`src/rtl/router_out_rx.sv`:
```
// rtl/router_out_rx.sv - serial receive deserializer with byte FIFO for one router output port
//
// router_out_rx: samples frameo_n/valido_n/dout (LSB first), rebuilds bytes,
// reports packet completion or framing errors, and queues {last, byte} in a
// DEPTH-entry FIFO with registered head outputs.
//   clock, reset_n        : clock (rising edge) and async active-low reset
//   frameo_n, valido_n    : active-low frame / bit-valid from the router port
//   dout                  : serial payload bit
//   m_data, m_last        : registered FIFO head byte and its end-of-packet tag
//   m_valid, m_ready      : FIFO non-empty / consumer accept
//   pkt_done, pkt_len     : clean-end pulse and byte count (held until next pulse)
//   pkt_err               : framing-error pulse
//   overflow              : sticky, a byte was dropped on a full FIFO
//
// router_out_rx_fifo: byte queue whose head is held in output registers.
//   wr_valid, wr_data     : push request and {last, byte}
//   rd_ready              : pop request, honoured only while rd_valid
//   rd_data, rd_valid     : registered head entry and non-empty flag
//   overflow              : sticky drop flag

module router_out_rx_fifo #(
  parameter int DEPTH = 8
) (
  input  logic       clock,
  input  logic       reset_n,
  input  logic       wr_valid,
  input  logic [8:0] wr_data,
  input  logic       rd_ready,
  output logic [8:0] rd_data,
  output logic       rd_valid,
  output logic       overflow
);
  localparam int AW = $clog2(DEPTH);
  localparam int CW = AW + 1;

  logic [8:0]    mem [DEPTH];
  logic [AW-1:0] wr_ptr, rd_ptr, rd_nxt;
  logic [CW-1:0] count, count_nxt;
  logic          pop, accept, bypass;

  assign pop    = rd_valid && rd_ready;
  // A pop in the same cycle frees a slot, so a full FIFO still accepts.
  assign accept = wr_valid && ((count != CW'(DEPTH)) || pop);
  // The incoming entry becomes the new head when nothing else remains.
  assign bypass = accept && (count == CW'(pop));

  always_comb begin
    rd_nxt    = pop ? rd_ptr + AW'(1) : rd_ptr;
    count_nxt = count + CW'(accept) - CW'(pop);
  end

  always_ff @(posedge clock) begin
    if (accept) mem[wr_ptr] <= wr_data;
  end

  always_ff @(posedge clock or negedge reset_n) begin
    if (!reset_n) begin
      wr_ptr   <= '0;
      rd_ptr   <= '0;
      count    <= '0;
      rd_data  <= '0;
      rd_valid <= 1'b0;
      overflow <= 1'b0;
    end else begin
      if (accept) wr_ptr <= wr_ptr + AW'(1);
      rd_ptr   <= rd_nxt;
      count    <= count_nxt;
      rd_valid <= (count_nxt != '0);
      if (count_nxt != '0) rd_data <= bypass ? wr_data : mem[rd_nxt];
      if (wr_valid && !accept) overflow <= 1'b1;
    end
  end
endmodule

module router_out_rx #(
  parameter int DEPTH = 8,
  parameter int LEN_W = 8
) (
  input  logic             clock,
  input  logic             reset_n,
  input  logic             frameo_n,
  input  logic             valido_n,
  input  logic             dout,
  output logic [7:0]       m_data,
  output logic             m_last,
  output logic             m_valid,
  input  logic             m_ready,
  output logic             pkt_done,
  output logic [LEN_W-1:0] pkt_len,
  output logic             pkt_err,
  output logic             overflow
);
  typedef enum logic {IDLE, RECV} state_t;

  state_t           state;
  logic [2:0]       bit_cnt;
  logic [7:0]       shreg;
  logic [LEN_W-1:0] byte_cnt, cnt_inc;
  logic             push_v, push_last;
  logic [7:0]       push_data, byte_full;
  logic             active;
  logic [8:0]       head;

  // IDLE only wakes on frameo_n low, and that cycle counts as a RECV cycle,
  // so frameo_n high can only be seen here while already in RECV.
  assign active    = (state == RECV) || !frameo_n;
  assign byte_full = {dout, shreg[6:0]};
  assign cnt_inc   = (byte_cnt == {LEN_W{1'b1}}) ? byte_cnt : byte_cnt + LEN_W'(1);

  always_ff @(posedge clock or negedge reset_n) begin
    if (!reset_n) begin
      state     <= IDLE;
      bit_cnt   <= '0;
      shreg     <= '0;
      byte_cnt  <= '0;
      push_v    <= 1'b0;
      push_last <= 1'b0;
      push_data <= '0;
      pkt_done  <= 1'b0;
      pkt_len   <= '0;
      pkt_err   <= 1'b0;
    end else begin
      push_v   <= 1'b0;
      pkt_done <= 1'b0;
      pkt_err  <= 1'b0;
      if (active) begin
        if (frameo_n) begin
          state    <= IDLE;
          bit_cnt  <= '0;
          byte_cnt <= '0;
          shreg    <= '0;
          if (!valido_n && bit_cnt == 3'd7) begin
            push_v    <= 1'b1;
            push_data <= byte_full;
            push_last <= 1'b1;
            pkt_done  <= 1'b1;
            pkt_len   <= cnt_inc;
          end else begin
            pkt_err <= 1'b1;
          end
        end else begin
          state <= RECV;
          if (!valido_n) begin
            shreg[bit_cnt] <= dout;
            bit_cnt        <= bit_cnt + 3'd1;
            if (bit_cnt == 3'd7) begin
              push_v    <= 1'b1;
              push_data <= byte_full;
              push_last <= 1'b0;
              byte_cnt  <= cnt_inc;
            end
          end
        end
      end
    end
  end

  router_out_rx_fifo #(.DEPTH(DEPTH)) u_fifo (
    .clock    (clock),
    .reset_n  (reset_n),
    .wr_valid (push_v),
    .wr_data  ({push_last, push_data}),
    .rd_ready (m_ready),
    .rd_data  (head),
    .rd_valid (m_valid),
    .overflow (overflow)
  );

  assign m_data = head[7:0];
  assign m_last = head[8];
endmodule

```
`config.mk`:
```
export PLATFORM = asap7
export DESIGN_NAME = router_out_rx
export DESIGN_NICKNAME = d
export VERILOG_FILES = /design/src/rtl/router_out_rx.sv
export SDC_FILE = /design/constraint.sdc
export NUM_CORES = 1
export LEC_CHECK = 0
export ABC_AREA = 1
export BUFFER_PORTS_ARGS = -buffer_cell BUFx2_ASAP7_75t_R
export CELL_PAD_IN_SITES_DETAIL_PLACEMENT = 0
export CELL_PAD_IN_SITES_GLOBAL_PLACEMENT = 1
export CORE_UTILIZATION = 45
export CORNER = BC
export CTS_CLUSTER_SIZE = 10
export DETAILED_ROUTE_END_ITERATION = 10
export GPL_ROUTABILITY_DRIVEN = 0
export PLACE_DENSITY_LB_ADDON = 0.1
export SETUP_SLACK_MARGIN = 15.0
export SYNTH_ARGS = -nofsm -noshare
export SYNTH_HDL_FRONTEND = slang
export SYNTH_SLANG_ARGS = --single-unit
```
`constraint.sdc`:
```
# times in ps, capacitances in fF
create_clock -name clock -period 380 [get_ports clock]
set_input_delay 19 -clock clock [delete_from_list [all_inputs] [get_ports clock]]
set_output_delay 19 -clock clock [all_outputs]
set_load 3 [all_outputs]
```
==> impl_metrics.env <==
export IMPL_cts_buffers=17
export IMPL_critPathMaxFanout=10
export IMPL_grt_remaining_overflow=0
export IMPL_core_um2=217
export IMPL_total_power_uw=2780
export IMPL_max_freq_mhz=3300
export IMPL_diodes=0
export IMPL_vdd_drop_max_v=0.00845
export IMPL_fin_tns_setup_ps=0
export IMPL_insertion_delay_ps=61
export IMPL_placement_rows=54
export IMPL_required_ps=427
export IMPL_final_common_cell="NOR2x1"
export IMPL_drt_pass1_iterations=3
export IMPL_drtAntennaViolNets=0
export IMPL_clock_sinks=132
export IMPL_relSlewSlack=0.321
export IMPL_hold_path_class="primary input to asynchronous set/reset pin"
export IMPL_initial_core_util=0.461
export IMPL_die_area_um2=285
export IMPL_use_m2=0.185
export IMPL_synthFlopType="DFFHQNx1"
export IMPL_end_kind="register"
export IMPL_cap_violations=0
export IMPL_post_cts_setup_buffers=0
export IMPL_track_usage=0.0778
export IMPL_leakage_uw=0.0601
export IMPL_drt_iter0_drc=100
export IMPL_ys_types=33
export IMPL_ys_warn_count=1
export IMPL_vias=5980
export IMPL_die_height_um=16.9
export IMPL_cp_slowest_cell="DFFASRHQNx1"
export IMPL_stdcell_count=909
export IMPL_startpoint_type="register"
export IMPL_dp_hpwl_um=1220
export IMPL_drive_above_1_share=0.227
export IMPL_slowest_delay_ps=55
export IMPL_ctsResizeCount=0
export IMPL_cts_max_path_buffers=2
export IMPL_cp_common_cell="AOI21x1"
export IMPL_arrival_ps=350
export IMPL_busiest_layer="M2"
export IMPL_wl_per_cell_um=1.90
export IMPL_timing_rr_start="u_fifo.rd_valid"
export IMPL_grt_max_degree=61
export IMPL_syn_inst=706
export IMPL_placed_cells_incl_taps=871
export IMPL_die_x_um=16.9
export IMPL_synth_area_um2=99.8
export IMPL_syn_to_final_growth_pct=11.1
export IMPL_grt_util_m3=0.159
export IMPL_cts_tree="built"
export IMPL_port_buffers=26
export IMPL_r2r_cells=10
export IMPL_seq_area_frac_synth=0.438
export IMPL_cp_cell_sequence="INVx4, NAND2x2, NOR2x1, NOR3x1, FAx1, NAND3x1, AOI21x1, OAI21x1, NOR2x2, AOI21x1"
export IMPL_worstReg2RegEnd="u_fifo.rd_data[4]"
export IMPL_tightest_slew_ps=217
export IMPL_totalWireLength_um=1730
export IMPL_ioPinCount=27
export IMPL_fin_hold_ws_ps=1.57
export IMPL_cts_root_buffer="BUFx4"
export IMPL_drc=0
export IMPL_async_reset_ff_frac=0.455
export IMPL_grtUsagem4=0.0214
export IMPL_finalCritPeriodShare=0.799
export IMPL_power_density_nw_per_um2=25100
export IMPL_synth_seq_cells=132
export IMPL_rsz0062_at_grt="no"
export IMPL_htree_num_levels=4
export IMPL_period_minus_slack_ps=303
export IMPL_path_clk_slew_ps=13
export IMPL_skew_ps=3.54
export IMPL_synth_avg_cell_area_um2=0.141
export IMPL_drv_slew=0
export IMPL_grt_pass1_wl_um=2840
export IMPL_routed_via_density=6.58
export IMPL_setup_viol_count_final=0
export IMPL_grt_pass1_vias=5731
export IMPL_nets=795
export IMPL_r2r_slack_ps=77
export IMPL_criticalPathCategory="register to register"
export IMPL_status="completed"
export IMPL_mostFrequentLayoutCells="NOR2x1 (117), NAND2x1 (79), OA21x2 (72), DFFHQNx1 (72)"
export IMPL_hold_viol_final=0
-- repair_timing --
action / in CTS / in global routing
hold buffers: 6 / 0
hold endpoints to repair: 20 / 0
setup endpoints to repair: 0 / 0
-- Yosys cell counts, types with 10 or more instances --
| master | instances | area, µm² |
|---|---|---|
| NAND2x1 | 79 | 6.91 |
| AO21x1 | 29 | 2.54 |
| NOR2x1 | 117 | 10.2 |
| INVx1 | 59 | 2.58 |
| DFFHQNx1 | 72 | 21.0 |
| AOI21x1 | 48 | 5.60 |
| OAI21x1 | 60 | 7.00 |
| NOR2x2 | 11 | 1.60 |
| BUFx3 | 15 | 1.31 |
| OA21x2 | 72 | 7.35 |
| XOR2x2 | 10 | 1.60 |
| NOR3x1 | 10 | 1.60 |
| DFFASRHQNx1 | 60 | 22.7 |
-- how the worst max path moves through the flow --
stage | slack (ps) | startpoint | end | cells past startpoint
after floorplan | 98 | u_fifo.rd_valid | u_fifo.rd_data[0] | 12
after global placement | 89 | u_fifo.rd_valid | u_fifo.rd_data[3] | 10
after detailed placement | 80 | u_fifo.rd_valid | u_fifo.rd_data[4] | 10
after CTS | 76 | u_fifo.rd_valid | u_fifo.rd_data[8] | 10
after global routing | 65 | u_fifo.rd_valid | u_fifo.rd_data[4] | 10
final | 77 | u_fifo.rd_valid | u_fifo.rd_data[4] | 10
-- report_power, final --
group | internal [µW] | switching, µW
sequential | 690 | 104
clock | 394 | 230
combinational | 480 | 884
total | 1560 | 1220
-- area by class of cell --
cell class | instances | area [µm²]
repair buffers | 37 | 2.83
multi-input cells | 478 | 49.8
clock inverters | 9 | 0.744
fillers | 1138 | 106
clock buffers | 23 | 5.10
flip-flops and latches | 132 | 43.7
inverters | 62 | 2.90
tie cells | 60 | 2.62
well taps | 108 | 3.15
-- critical path: cells and delay by family (launching register included) --
| family | cells | cell delay, ps |
|---|---|---|
| and+or+nand+nor | 5 | 98 |
| AOI/OAI and AO/OA | 3 | 61 |
| DFF | 1 | 55 |
| adders and majority gates | 1 | 54 |
| buffers and inverters | 1 | 14 |
-- sequential cells by signal, indices dropped and copies added, names as in the netlist --
signal           count
byte_cnt             8
push_last            1
u_fifo.overflow      1
shreg                7
bit_cnt              3
push_v               1
pkt_len              8
pkt_err              1
u_fifo.count         4
pkt_done             1
u_fifo.rd_ptr        3
u_fifo.rd_data       9
push_data            8
state                1
u_fifo.wr_ptr        3
u_fifo.rd_valid      1
u_fifo.mem          72
-- cells by family after synthesis --
group / Yosys count / share of synthesized area
buf+inv: 95 / 0.0627
compound gates: 216 / 0.236
other cells: 1 / 0.000438
fa+ha+maj: 1 / 0.00205
flops: 132 / 0.438
simple gates: 251 / 0.245
xor+xnor: 10 / 0.0161
-- metrics by stage --
step | setup WS [ps] | area (µm²) | util
6_report | 76.5 | 111 | 0.512
5_1_grt | 64.7 | 111 | 0.512
4_1_cts | 75.6 | 111 | 0.512
3_5_place_dp | 80.2 | 105 | 0.483
3_3_place_gp | 88.7 | 105 | 0.483
2_1_floorplan | 97.7 | 102 | -
-- per-layer routing --
| layer | part of all wire | routed length, µm |
|---|---|---|
| M2 | 0.43 | 745 |
| M3 | 0.50 | 861 |
| M4 | 0.056 | 97 |
| M5 | 0.012 | 20 |
| M6 | 0 | 0 |
| M7 | 0 | 0 |
No activity file was read; power rests on OpenSTA's default activity.
